$ cat src/rtl/fetch_prefetch_unit.sv
// Instruction fetch front end: request/response memory port feeding a DEPTH-entry prefetch queue.
// Define FETCH_MISALIGN_TRAP_EN to trap misaligned redirects into a FAULT state.
module fetch_prefetch_unit #(
    parameter int          DEPTH    = 4,
    parameter logic [31:0] RESET_PC = 32'h0000_0000
) (
    input  logic        clk,
    input  logic        rst,
    output logic        imem_req_valid,
    output logic [31:0] imem_req_addr,
    input  logic        imem_req_ready,
    input  logic        imem_resp_valid,
    input  logic [31:0] imem_resp_data,
    input  logic        redirect,
    input  logic [31:0] redirect_pc,
    output logic        inst_valid,
    input  logic        inst_ready,
    output logic [31:0] inst_out,
    output logic [31:0] inst_pc,
    output logic        busy,
    output logic        fetch_fault
);

    localparam int PW = $clog2(DEPTH);
    localparam int CW = PW + 1;
    localparam logic [CW-1:0] ONE   = CW'(1);
    localparam logic [PW-1:0] PONE  = PW'(1);
    localparam logic [CW:0]   LIMIT = (CW+1)'(DEPTH);

    typedef enum logic {ST_RUN, ST_FAULT} state_t;

    state_t        state_q, state_d;
    logic [31:0]   fetch_pc_q, fetch_pc_d;
    logic [31:0]   resp_pc_q, resp_pc_d;
    logic [CW-1:0] live_q, live_d, disc_q, disc_d, cnt_q, cnt_d;
    logic [PW-1:0] wr_ptr_q, wr_ptr_d, rd_ptr_q, rd_ptr_d;
    logic [31:0]   data_mem [DEPTH];
    logic [31:0]   pc_mem   [DEPTH];
    logic          req_fire, push, pop, redirect_bad;
    logic [31:0]   redirect_tgt;

    always_comb begin
        redirect_tgt = redirect_pc & 32'hFFFF_FFFC;
`ifdef FETCH_MISALIGN_TRAP_EN
        redirect_bad = (redirect_pc[1:0] != 2'b00);
`else
        redirect_bad = 1'b0;
`endif
    end

    // Credits: queue space covers every live request, and the response tracker never overflows.
    assign imem_req_valid = !rst && (state_q == ST_RUN)
                         && (({1'b0, cnt_q} + {1'b0, live_q}) < LIMIT)
                         && (({1'b0, live_q} + {1'b0, disc_q}) < LIMIT)
                         && !redirect;
    assign imem_req_addr  = fetch_pc_q;
    assign req_fire       = imem_req_valid && imem_req_ready;
    assign push           = imem_resp_valid && (disc_q == '0) && !redirect;
    assign inst_valid     = (cnt_q != '0);
    assign pop            = inst_valid && inst_ready && !redirect;
    assign inst_out       = inst_valid ? data_mem[rd_ptr_q] : '0;
    assign inst_pc        = inst_valid ? pc_mem[rd_ptr_q] : '0;
    assign busy           = (live_q != '0) || (disc_q != '0);
`ifdef FETCH_MISALIGN_TRAP_EN
    assign fetch_fault    = (state_q == ST_FAULT);
`else
    assign fetch_fault    = 1'b0;
`endif

    always_comb begin
        state_d    = state_q;
        fetch_pc_d = fetch_pc_q;
        resp_pc_d  = resp_pc_q;
        live_d     = live_q;
        disc_d     = disc_q;
        cnt_d      = cnt_q;
        wr_ptr_d   = wr_ptr_q;
        rd_ptr_d   = rd_ptr_q;
        if (redirect) begin
            // Everything still in flight becomes stale; a response this cycle retires one of them.
            fetch_pc_d = redirect_tgt;
            resp_pc_d  = redirect_tgt;
            disc_d     = disc_q + live_q - (imem_resp_valid ? ONE : '0);
            live_d     = '0;
            cnt_d      = '0;
            wr_ptr_d   = '0;
            rd_ptr_d   = '0;
            state_d    = redirect_bad ? ST_FAULT : ST_RUN;
        end else begin
            if (req_fire) begin
                fetch_pc_d = fetch_pc_q + 32'd4;
                live_d     = live_q + ONE;
            end
            if (imem_resp_valid) begin
                if (disc_q != '0) begin
                    disc_d = disc_q - ONE;
                end else begin
                    live_d    = live_d - ONE;
                    resp_pc_d = resp_pc_q + 32'd4;
                end
            end
            if (push) wr_ptr_d = wr_ptr_q + PONE;
            if (pop)  rd_ptr_d = rd_ptr_q + PONE;
            cnt_d = cnt_q + (push ? ONE : '0) - (pop ? ONE : '0);
        end
    end

    always_ff @(posedge clk or posedge rst) begin
        if (rst) begin
            state_q    <= ST_RUN;
            fetch_pc_q <= RESET_PC;
            resp_pc_q  <= RESET_PC;
            live_q     <= '0;
            disc_q     <= '0;
            cnt_q      <= '0;
            wr_ptr_q   <= '0;
            rd_ptr_q   <= '0;
        end else begin
            state_q    <= state_d;
            fetch_pc_q <= fetch_pc_d;
            resp_pc_q  <= resp_pc_d;
            live_q     <= live_d;
            disc_q     <= disc_d;
            cnt_q      <= cnt_d;
            wr_ptr_q   <= wr_ptr_d;
            rd_ptr_q   <= rd_ptr_d;
        end
    end

    always_ff @(posedge clk) begin
        if (push) begin
            data_mem[wr_ptr_q] <= imem_resp_data;
            pc_mem[wr_ptr_q]   <= resp_pc_q;
        end
    end

endmodule

$ cat config.mk
export PLATFORM = asap7
export DESIGN_NAME = fetch_prefetch_unit
export DESIGN_NICKNAME = d
export VERILOG_FILES = /design/src/rtl/fetch_prefetch_unit.sv
export SDC_FILE = /design/constraint.sdc
export NUM_CORES = 1
export LEC_CHECK = 0
export ABC_AREA = 1
export BUFFER_PORTS_ARGS = -buffer_cell BUFx2_ASAP7_75t_R
export CAP_MARGIN = 10
export CORE_MARGIN = 1.5
export CORE_UTILIZATION = 60
export CORNER = WC
export DETAILED_ROUTE_END_ITERATION = 10
export PLACE_DENSITY = 0.82
export SYNTH_ARGS = -nofsm -noshare
export SYNTH_HDL_FRONTEND = slang
export SYNTH_SLANG_ARGS = --single-unit
$ cat constraint.sdc
# times in ps, capacitances in fF
create_clock -name clk -period 1660 [get_ports clk]
set_input_delay 166 -clock clk [delete_from_list [all_inputs] [get_ports clk]]
set_output_delay 166 -clock clk [all_outputs]
set_load 0.5 [all_outputs]
==> results of run 1 <==
placed cells by master, fill, tap and decap left out, types with 6 or more instances in the layout:
| master | netlist | routed |
|---|---|---|
| BUFx4 | 0 | 6 |
| OR3x1 | 8 | 8 |
| OAI21x1 | 48 | 48 |
| XOR2x2 | 21 | 21 |
| INVx1 | 104 | 101 |
| INVx3 | 1 | 10 |
| BUFx5 | 0 | 6 |
| AO21x1 | 486 | 486 |
| AOI21x1 | 89 | 89 |
| NAND2x1 | 58 | 58 |
| AND3x1 | 42 | 42 |
| AO21x2 | 60 | 60 |
| BUFx4f | 9 | 8 |
| BUFx2 | 69 | 181 |
| AOI22x1 | 10 | 10 |
| BUFx8 | 0 | 36 |
| DFFHQNx1 | 248 | 248 |
| DFFASRHQNx1 | 73 | 73 |
| TIEHIx1 | 1 | 73 |
| OA21x2 | 27 | 27 |
| NAND3x1 | 14 | 14 |
| AND2x2 | 29 | 29 |
| AO221x1 | 7 | 7 |
| NOR2x1 | 294 | 294 |
per-stage QoR:
stage,setup slack (ps),cell area [sq um],power [mW],std cells,util
after floorplan,840.3,238.8,0.5066,1866,-
after global placement,775.5,243.5,0.5448,2056,0.6338
after detailed placement,769.2,243.5,0.5482,2056,0.6338
after CTS,797.4,253.1,0.6887,2127,0.6588
after global routing,773.0,253.1,0.7108,2127,0.6588
final,807.4,253.1,0.6861,2127,0.6588
registers in the layout, summed over array words and instances, names as in the netlist:
name / cells
cnt_q: 3
data_mem: 128
disc_q: 3
imem_req_addr: 30
live_q: 3
pc_mem: 120
rd_ptr_q: 2
resp_pc_q: 30
wr_ptr_q: 2
kinds of logic (layout without fill, tap and decap cells):
kind of cell    Yosys count  count (layout)  synth area share
xor+xnor                 23              23           0.01567
flops                   321             321            0.4247
buf+inv                 243             360           0.07605
compound gates          736             736            0.3013
fa+ha+maj                 2               2          0.001734
other cells               2              78         0.0003716
simple gates            463             463            0.1801
worst reg2reg max path, stage by stage (launching register included):
cell and delay [ps]:
DFFASRHQNx1 123, AND3x2 71, NAND2x2 51, NOR2x2 77, AND3x1 158, BUFx6f 110, NOR2x1 123, AO21x1 42
routing by layer:
metal	vias up	part of all wire	GRT usage
M1	6254	-	-
M2	8726	0.39	0.2537
M3	1013	0.48	0.2108
M4	148	0.11	0.02743
M5	0	0.029	0.02625
M6	0	0	0
M7	-	0	0
area by class of cell:
class	count	area, sq um
clock buffers	64	9.127
clock inverters	7	0.5103
fillers	1964	131.1
inverters	110	5.016
multi-input cells	1224	117.5
flip-flops and latches	321	99.99
well taps	144	4.199
tie cells	78	3.412
repair buffers	179	13.43
worst max path at each step:
| stage | start | to | slack [ps] | depth (start not counted) |
|---|---|---|---|---|
| after floorplan | rst | imem_req_addr[20] | 840 | 9 |
| after global placement | redirect | imem_req_addr[31] | 776 | 10 |
| after detailed placement | redirect | imem_req_addr[31] | 769 | 10 |
| after CTS | rd_ptr_q[0] | inst_pc[13] | 797 | 6 |
| after global routing | rd_ptr_q[0] | inst_pc[15] | 773 | 6 |
| final | cnt_q[1] | inst_pc[16] | 807 | 5 |
power breakdown:
part	internal [mW]	total, mW	switching (mW)
Sequential	0.252	0.287	0.0340
Combinational	0.133	0.255	0.120
Clock	0.0797	0.144	0.0639
==> results.py, run 1 <==
metrics = {
    "status": {
        "status": "finished, final reports clean",
    },
    "clocking": {
        "clk_latency_ps": 147,
        "cts_buffer_depth": 3,
        "ctsResizeCount": 0,
        "cts-htree-levels": 2,
        "cts_setup_buffers": 0,
        "cts_tree": "done",
        "hold_buffers": 0,
        "cts_root_buf": "BUFx4",
        "worst_setup_hold_path_clk_slew_ps": 24,
        "cts_buffers": 40,
        "cts.sinks": 321,
    },
    "critical_path": {
        "end_kind": "primary output",
        "r2r_slack_ps": 893,
        "crit_required_ps": 1494,
        "r2r_start": "disc_q[2]",
        "cp_max_fo": 44,
        "reg2reg_to": "data_mem[3][8]",
        "worstPathCellList": "AND3x1 > BUFx5 > BUFx2 > AOI21x1 > BUFx2",
        "critPathMostFrequentCell": "BUFx2",
        "slowest_delay_ps": 148,
        "ff2ff_path_depth": 7,
        "start_kind": "flip-flop",
        "crit_family": "buffers and inverters",
        "critPathKind": "flip-flop to primary output",
        "cpMaxStageDelayCell": "BUFx2",
        "arrival_ps": 687,
        "critical_path_buf_inv_count": 3,
    },
    "yosys": {
        "async_flop_share": 0.2274,
        "synth.top_cell.area_share": 0.3072,
        "ys_seq_area_frac": 0.4247,
        "syn_area_sq_um": 235.4,
        "netlist_top_cells_area": "DFFHQNx1, AO21x1, DFFASRHQNx1",
        "synth_flop_cell": "DFFHQNx1",
        "synth-seq-cells": 321,
        "synth_most_common_cell": "AO21x1",
        "synth_top_cell_by_area": "DFFHQNx1",
        "netlist_instances": 1790,
        "yosysWarnings": 1,
        "syn_avg_cell_area_sq_um": 0.1315,
        "synth_commonest_cells": "AO21x1, NOR2x1, DFFHQNx1",
        "synthDistinctLibCells": 41,
    },
    "route": {
        "m2_length_um": 1828,
        "via_per_inst": 7.589,
        "wl_m3_um": 2238,
        "wl_um": 4698,
        "ant_nets": 0,
        "drc_errors": 0,
        "dr.pass1.iters": 4,
        "dr_total_vias": 16141,
        "m4WireLength_um": 497,
        "drtIter0Drc": 386,
        "wl_per_cell_um": 2.209,
    },
    "floorplanning": {
        "die_width_um": 22.81,
        "initial_utilization": 0.6128,
        "ioPinCount": 170,
        "die_area_sq_um": 520.2,
        "core_area_sq_um": 384.2,
        "num_rows": 72,
        "fp.dieH_um": 22.81,
    },
    "power_and_ir_drop": {
        "irDropWorstVdd_mv": 0.9892,
        "powerDensity_mw_per_mm2": 2710,
        "leakagePower_nw": 2830,
    },
    "placement": {
        "dp_hpwl_um": 3049,
        "port_buffers": 162,
        "place.gp.congestion": 0.5655,
    },
    "sta": {
        "drv_slew": 0,
        "hold_ws_ps": 51.91,
        "rsz0062_at_grt": "false",
        "tns_ps": 0,
        "max_freq_mhz": 1173,
        "finalHoldViolations": 0,
        "worst_pin_slew_ps": 313.1,
        "post-route-min-period_ps": 852.6,
        "finalCritPeriodShare": 0.5136,
        "final-setup-viol-count": 0,
        "skew_ps": 11.98,
        "relSlewSlack": 0.02163,
    },
    "min_path": {
        "worstHoldPathType": "primary input to flip-flop",
        "hold_depth": 3,
        "min_to": "imem_req_addr[21]",
        "hp-start": "redirect_pc[21]",
    },
    "layout": {
        "diodes": 0,
        "syn2layout_area_growth_pct": 7.518,
        "drive_above_1_share": 0.2073,
        "nets": 2026,
    },
    "grt": {
        "grt_pass1_vias": 14799,
        "grt_first_pass_wirelength_um": 7480,
        "grt_max_degree": 90,
        "grt.total_usage": 0.1061,
        "overflow": 0,
    },
    "job": {
        "max_cap_violations": 0,
    },
}
No activity file was read; power rests on OpenSTA's default activity.
==> run 2: changes to the inputs <==
--- a/config.mk
+++ b/config.mk
@@ -5,7 +5,7 @@
 export SDC_FILE = /design/constraint.sdc
 export NUM_CORES = 1
 export LEC_CHECK = 0
-export ABC_AREA = 1
+export ABC_AREA = 0
 export BUFFER_PORTS_ARGS = -buffer_cell BUFx2_ASAP7_75t_R
 export CAP_MARGIN = 10
 export CORE_MARGIN = 1.5
==> constraint.sdc (replaced) <==
# times in ps, capacitances in fF
create_clock -name clk -period 820 [get_ports clk]
set_input_delay 82 -clock clk [delete_from_list [all_inputs] [get_ports clk]]
set_output_delay 82 -clock clk [all_outputs]
set_load 0.5 [all_outputs]
==> run 2 against run 1 <==
Against the previous run:
- die area shrank 0.98%
- first-iteration DRC count fell by 0.52%
- clock power is 110% higher
- synthesized area down 1.1%
- total power grew 94%
- clock skew down 0.19 ps
- via count up 2.6%
- routed wire length increased by 0.51%
- clock-buffer cell count rose by 5
- critical endpoint is now inst_out[24]
- largest cell class unchanged
- highest routed layer unchanged
==> results.py, run 2 <==
metrics = {
    "critical_path": {
        "r2r_slack_ps": 187,
        "critPathKind": "flip-flop to primary output",
        "arrival_ps": 596,
        "worstPathCellList": "INVx2 > BUFx2 > OA211x2 > OA21x2 > BUFx2",
        "start_kind": "flip-flop",
        "slowest_delay_ps": 112,
        "end_kind": "primary output",
        "cp_max_fo": 39,
        "ff2ff_path_depth": 6,
        "critPathMostFrequentCell": "BUFx2",
        "crit_required_ps": 738,
        "cpMaxStageDelayCell": "BUFx2",
    },
    "route": {
        "dr.pass1.iters": 7,
        "wl_per_cell_um": 2.110,
        "drtIter0Drc": 384,
        "ant_nets": 0,
        "wl_um": 4722,
        "via_per_inst": 7.402,
        "drc_errors": 0,
        "dr_total_vias": 16566,
    },
    "yosys": {
        "synth-compound-area-share": 0.2447,
        "synth.top_cell.area_share": 0.3107,
        "synth_adder_area_share": 0.001754,
        "synth_most_common_cell": "DFFHQNx1",
        "synth_commonest_cells": "DFFHQNx1, NAND2x1, AO21x1",
        "netlist_top_cells_area": "DFFHQNx1, DFFASRHQNx1, NAND2x1",
        "synth-seq-cells": 321,
        "async_flop_share": 0.2274,
        "yosysWarnings": 1,
        "netlist_instances": 1803,
        "synth_flop_cell": "DFFHQNx1",
        "ys_seq_area_frac": 0.4296,
        "synth_comb_area_leader": "compound AO/OA/AOI/OAI gates",
        "synth_top_cell_by_area": "DFFHQNx1",
        "synth-simple-area-share": 0.2110,
        "synthDistinctLibCells": 34,
        "synth_xor_area_frac": 0.02837,
        "syn_area_sq_um": 232.8,
        "syn_avg_cell_area_sq_um": 0.1291,
    },
    "grt": {
        "grt.total_usage": 0.1085,
        "grt_first_pass_wirelength_um": 7435,
        "overflow": 0,
        "grt_max_degree": 79,
        "grt_pass1_vias": 15048,
    },
    "floorplanning": {
        "die_area_sq_um": 515.1,
        "fp.dieH_um": 22.70,
        "initial_utilization": 0.6092,
        "ioPinCount": 170,
        "num_rows": 72,
        "core_area_sq_um": 382.1,
        "die_width_um": 22.70,
    },
    "sta": {
        "drv_slew": 0,
        "max_freq_mhz": 1475,
        "post-route-min-period_ps": 678.1,
        "worst_pin_slew_ps": 277.0,
        "tns_ps": 0,
        "finalHoldViolations": 0,
        "finalCritPeriodShare": 0.8270,
        "worst_slack_ps": 141.9,
        "relSlewSlack": 0.1342,
        "final-setup-viol-count": 0,
        "rsz0062_at_grt": "false",
        "skew_ps": 11.79,
    },
    "placement": {
        "pre_cts_ws_ps": 200.0,
        "port_buffers": 162,
        "place.gp.congestion": 0.5483,
        "dp_hpwl_um": 3017,
    },
    "layout": {
        "diodes": 0,
        "layout_common_cells": "BUFx2, DFFHQNx1, NAND2x1",
        "top_register": "data_mem",
        "nets": 2136,
        "largestRegisters": "data_mem x128, pc_mem x120",
        "drive_above_1_share": 0.4002,
        "final_common_cell": "BUFx2",
        "syn2layout_area_growth_pct": 12.29,
        "final_util": 0.6840,
        "largest_reg_flops": 128,
    },
    "clocking": {
        "cts_buffers": 39,
        "cts_root_buf": "BUFx4",
        "cts-htree-levels": 2,
        "cts_setup_buffers": 0,
        "cts_tree": "done",
        "cts_buffer_depth": 3,
        "clk_latency_ps": 147,
        "hold_buffers": 109,
        "worst_setup_hold_path_clk_slew_ps": 23,
        "cts.sinks": 321,
        "ctsResizeCount": 0,
    },
    "min_path": {
        "worstHoldPathType": "primary input to flip-flop",
        "hold_depth": 4,
    },
    "status": {
        "status": "finished, final reports clean",
    },
    "power_and_ir_drop": {
        "switching_share": 0.2932,
        "combPwrFrac": 0.369,
        "p_int_uw": 940.0,
        "design_power_total_mw": 1.334,
        "pwr-share-clk": 0.223,
        "p_switching_uw": 391.3,
        "p_seq_frac": 0.407,
        "leakagePower_nw": 3118,
        "powerDensity_mw_per_mm2": 5105,
        "irDropWorstVdd_mv": 2.533,
    },
    "job": {
        "max_cap_violations": 0,
    },
}
[run 2: path summary, 6_finish.rpt]
check / start / to
max: rd_ptr_q[1] / inst_out[24]
min: inst_ready / rd_ptr_q[0]
max reg2reg: resp_pc_q[2] / resp_pc_q[26]
min reg2reg: pc_mem[0][4] / pc_mem[0][4]
max in group asynchronous: rst / resp_pc_q[12]
min in group asynchronous: rst / disc_q[0]
[run 2: area by class of cell]
type	instances	area (sq um)
clock inverters	2	0.1458
repair buffers	306	23.04
clock buffers	69	9.754
well taps	144	4.199
tie cells	78	3.412
inverters	176	7.757
fillers	1846	120.7
multi-input cells	1142	113.1
flip-flops and latches	321	99.99
[run 2: metal layers]
metal,vias to the layer above,routed length [um],part of all wire,global-route usage
M1,6409,-,-,-
M5,0,128,0.027,0.02088
M6,0,0,0,0
M2,8934,1760,0.37,0.2580
M3,1076,2240,0.47,0.2149
M4,147,592,0.13,0.03731
M7,-,0,0,0
[run 2: kinds of logic (layout without fill, tap and decap cells)]
logic type / after synthesis / count (layout)
AOI/OAI and AO/OA: 550 / 550
and+or+nand+nor: 549 / 549
buffers and inverters: 338 / 553
DFF: 321 / 321
xor gates and xnor gates: 41 / 41
adders and majority gates: 2 / 2
other: 2 / 78
[run 2: power by group through the flow]
stage / Clock (mW) / Sequential (mW) / Combinational, mW
final: 0.298 / 0.544 / 0.493
after global placement: 0 / 0.553 / 0.481
after CTS: 0.300 / 0.543 / 0.495
after global routing: 0.314 / 0.548 / 0.521
after detailed placement: 0 / 0.555 / 0.487
after floorplan: 0 / 0.536 / 0.409
[run 2: stage by stage]
step | hold WS [ps] | area (sq um) | std cells
after floorplan | 87.62 | 236.1 | 1879
after global placement | 98.00 | 243.1 | 2052
after detailed placement | 98.69 | 243.1 | 2052
after CTS | 0.4296 | 260.9 | 2232
after global routing | 2.451 | 261.4 | 2238
final | 10.86 | 261.4 | 2238
[run 2: critical path, delay by kind of cell (launching register included)]
family,cells,cell delay (ps)
AOI/OAI and AO/OA,2,143
buffers and inverters,3,201
DFF,1,94
==> run 3: changes to the inputs <==
--- a/config.mk
+++ b/config.mk
@@ -5,14 +5,14 @@
 export SDC_FILE = /design/constraint.sdc
 export NUM_CORES = 1
 export LEC_CHECK = 0
-export ABC_AREA = 0
+export ABC_AREA = 1
 export BUFFER_PORTS_ARGS = -buffer_cell BUFx2_ASAP7_75t_R
 export CAP_MARGIN = 10
 export CORE_MARGIN = 1.5
-export CORE_UTILIZATION = 60
+export CORE_UTILIZATION = 54
 export CORNER = WC
 export DETAILED_ROUTE_END_ITERATION = 10
-export PLACE_DENSITY = 0.82
+export PLACE_DENSITY = 0.78
 export SYNTH_ARGS = -nofsm -noshare
 export SYNTH_HDL_FRONTEND = slang
 export SYNTH_SLANG_ARGS = --single-unit
==> constraint.sdc (replaced) <==
# times in ps, capacitances in fF
create_clock -name clk -period 565 [get_ports clk]
set_input_delay 56.5 -clock clk [delete_from_list [all_inputs] [get_ports clk]]
set_output_delay 56.5 -clock clk [all_outputs]
set_load 0.5 [all_outputs]
==> run 3 against run 2 <==
Against the previous run:
- sequential share of layout area fell by 1.9 points
- hold slack got worse by 1.2 ps
- non-clock buffer count up 131
- final cell count up 7.1%
- global-route usage fell by 0.25 points
- first-iteration DRC count is 1.8% higher
- critical path depth rose by 1
- register-to-register slack got worse by 160 ps
- sequential power up 54%
- clock power rose by 44%
- total power rose by 56%
- clock-buffer cell count shrank 1
- critical path type unchanged
- critical endpoint is now inst_out[22]
- largest power group unchanged
==> results.py, run 3 (synthesis gave the netlist of run 1 again) <==
metrics = {
    "sta": {
        "max_freq_mhz": 1817,
        "post-route-min-period_ps": 550.3,
        "worst_pin_slew_ps": 244.5,
        "skew_ps": 11.62,
        "final-setup-viol-count": 0,
        "finalCritPeriodShare": 0.9740,
        "relSlewSlack": 0.2358,
        "worst_slack_ps": 14.67,
        "rsz0062_at_grt": "true",
        "finalHoldViolations": 0,
        "drv_slew": 0,
    },
    "power_and_ir_drop": {
        "powerDensity_mw_per_mm2": 7574,
        "design_power_total_mw": 2.086,
        "leakagePower_nw": 3264,
        "irDropWorstVdd_mv": 3.437,
    },
    "layout": {
        "largestRegisters": "data_mem x128, pc_mem x120",
        "final_common_cell": "AO21x1",
        "top_register": "data_mem",
        "drive_above_1_share": 0.3002,
        "syn2layout_area_growth_pct": 16.97,
        "diodes": 0,
        "nets": 2286,
        "layout_common_cells": "AO21x1, BUFx2, NOR2x1",
        "largest_reg_flops": 128,
    },
    "grt": {
        "grt_pass1_vias": 16312,
        "grt.total_usage": 0.1060,
        "grt_first_pass_wirelength_um": 8061,
        "grt_max_degree": 87,
        "overflow": 0,
    },
    "clocking": {
        "worst_setup_hold_path_clk_slew_ps": 23,
        "cts_root_buf": "BUFx4",
        "cts_buffers": 40,
        "cts_tree": "done",
        "cts_buffer_depth": 3,
        "cts.sinks": 321,
        "clk_latency_ps": 148,
        "cts-htree-levels": 2,
    },
    "job": {
        "max_cap_violations": 0,
    },
    "critical_path": {
        "arrival_ps": 494,
        "start_kind": "flip-flop",
        "ff2ff_path_depth": 8,
        "crit_required_ps": 508,
        "cp_max_fo": 40,
        "r2r_slack_ps": 31,
        "critical_path_buf_inv_count": 3,
        "critPathKind": "flip-flop to primary output",
        "critPathMostFrequentCell": "AO21x1",
        "worstPathCellList": "BUFx6f > BUFx10 > AO21x1 > AO21x1 > AOI21x1 > BUFx2",
        "end_kind": "primary output",
        "path_depth": 6,
        "cpMaxStageDelayCell": "DFFASRHQNx1",
        "crit_family": "buffers and inverters",
        "slowest_delay_ps": 93,
    },
    "route": {
        "dr_total_vias": 17481,
        "ant_nets": 0,
        "drtIter0Drc": 391,
        "dr.pass1.iters": 4,
        "wl_um": 5141,
        "via_per_inst": 7.293,
        "drc_errors": 0,
        "wl_per_cell_um": 2.145,
    },
    "min_path": {
        "hold_depth": 5,
        "worstHoldPathType": "primary input to flip-flop",
    },
    "floorplanning": {
        "die_area_sq_um": 570.3,
        "ioPinCount": 170,
        "fp.dieH_um": 23.88,
        "num_rows": 76,
        "core_area_sq_um": 427.7,
        "die_width_um": 23.88,
        "initial_utilization": 0.5505,
    },
    "placement": {
        "place.gp.congestion": 0.5818,
        "pre_cts_ws_ps": 48.44,
        "port_buffers": 162,
        "dp_hpwl_um": 3238,
    },
    "status": {
        "status": "finished, final reports clean",
    },
}
## run 3: final cells by class
type,instances,area (sq um)
Inverter,110,5.132
Sequential cell,321,99.99
Clock inverter,5,0.3645
Timing Repair inverter,2,0.1458
Multi-Input combinational cell,1224,117.5
Fill cell,2114,152.3
Clock buffer,68,9.419
Tap cell,152,4.432
Tie cell,78,3.412
Timing Repair Buffer,437,35.04
## run 3: what timing repair did
action	in CTS	in global routing
endpoints found under the setup margin	63	63
gates resized for setup	17	24
hold buffers	213	3
pin swaps	0	3
cloned	2	3
setup buffers	2	7
endpoints found under the hold margin	233	3
## run 3: per-layer routing
layer / up-vias / track usage / wire length, um / part of all wire
M6: 0 / 0 / 0 / 0
M4: 151 / 0.02456 / 582 / 0.11
M5: 0 / 0.02574 / 165 / 0.032
M3: 1140 / 0.2155 / 2465 / 0.48
M7: - / 0 / 0 / 0
M2: 9414 / 0.2513 / 1927 / 0.37
M1: 6776 / - / - / -
## run 3: through the flow
step | hold WS [ps] | area (sq um) | util | std cells | TNS (ps)
after floorplan | 61.37 | 238.8 | - | 1866 | 0
after global placement | 82.21 | 247.2 | 0.5780 | 2094 | 0
after detailed placement | 84.01 | 247.2 | 0.5780 | 2094 | 0
after CTS | 0.5915 | 273.4 | 0.6393 | 2384 | -1.446
after global routing | 4.887 | 275.4 | 0.6439 | 2397 | -100.0
final | 9.642 | 275.4 | 0.6439 | 2397 | 0
## run 3: path summary, 6_finish.rpt
path,start,endpoint
worst max-delay path,rd_ptr_q[0],inst_out[22]
worst min-delay path,redirect,live_q[2]
worst max register to register,disc_q[1],data_mem[1][7]
worst min register to register,resp_pc_q[16],resp_pc_q[16]
max in group asynchronous,rst,resp_pc_q[28]
min in group asynchronous,rst,cnt_q[1]
## run 3: report_power, final
part | internal (mW) | total, mW | switching [mW]
clock network | 0.238 | 0.428 | 0.190
registers | 0.741 | 0.836 | 0.0949
logic | 0.438 | 0.822 | 0.381
total | 1.42 | 2.09 | 0.666
## run 3: worst reg2reg max path: stages, from the launching register on
cell         delay, ps
DFFASRHQNx1        112
AND3x2              62
NAND2x2             27
NOR2x2              33
AND3x1              90
BUFx6f              81
NOR2x1              53
AO21x1              37
BUFx2               29
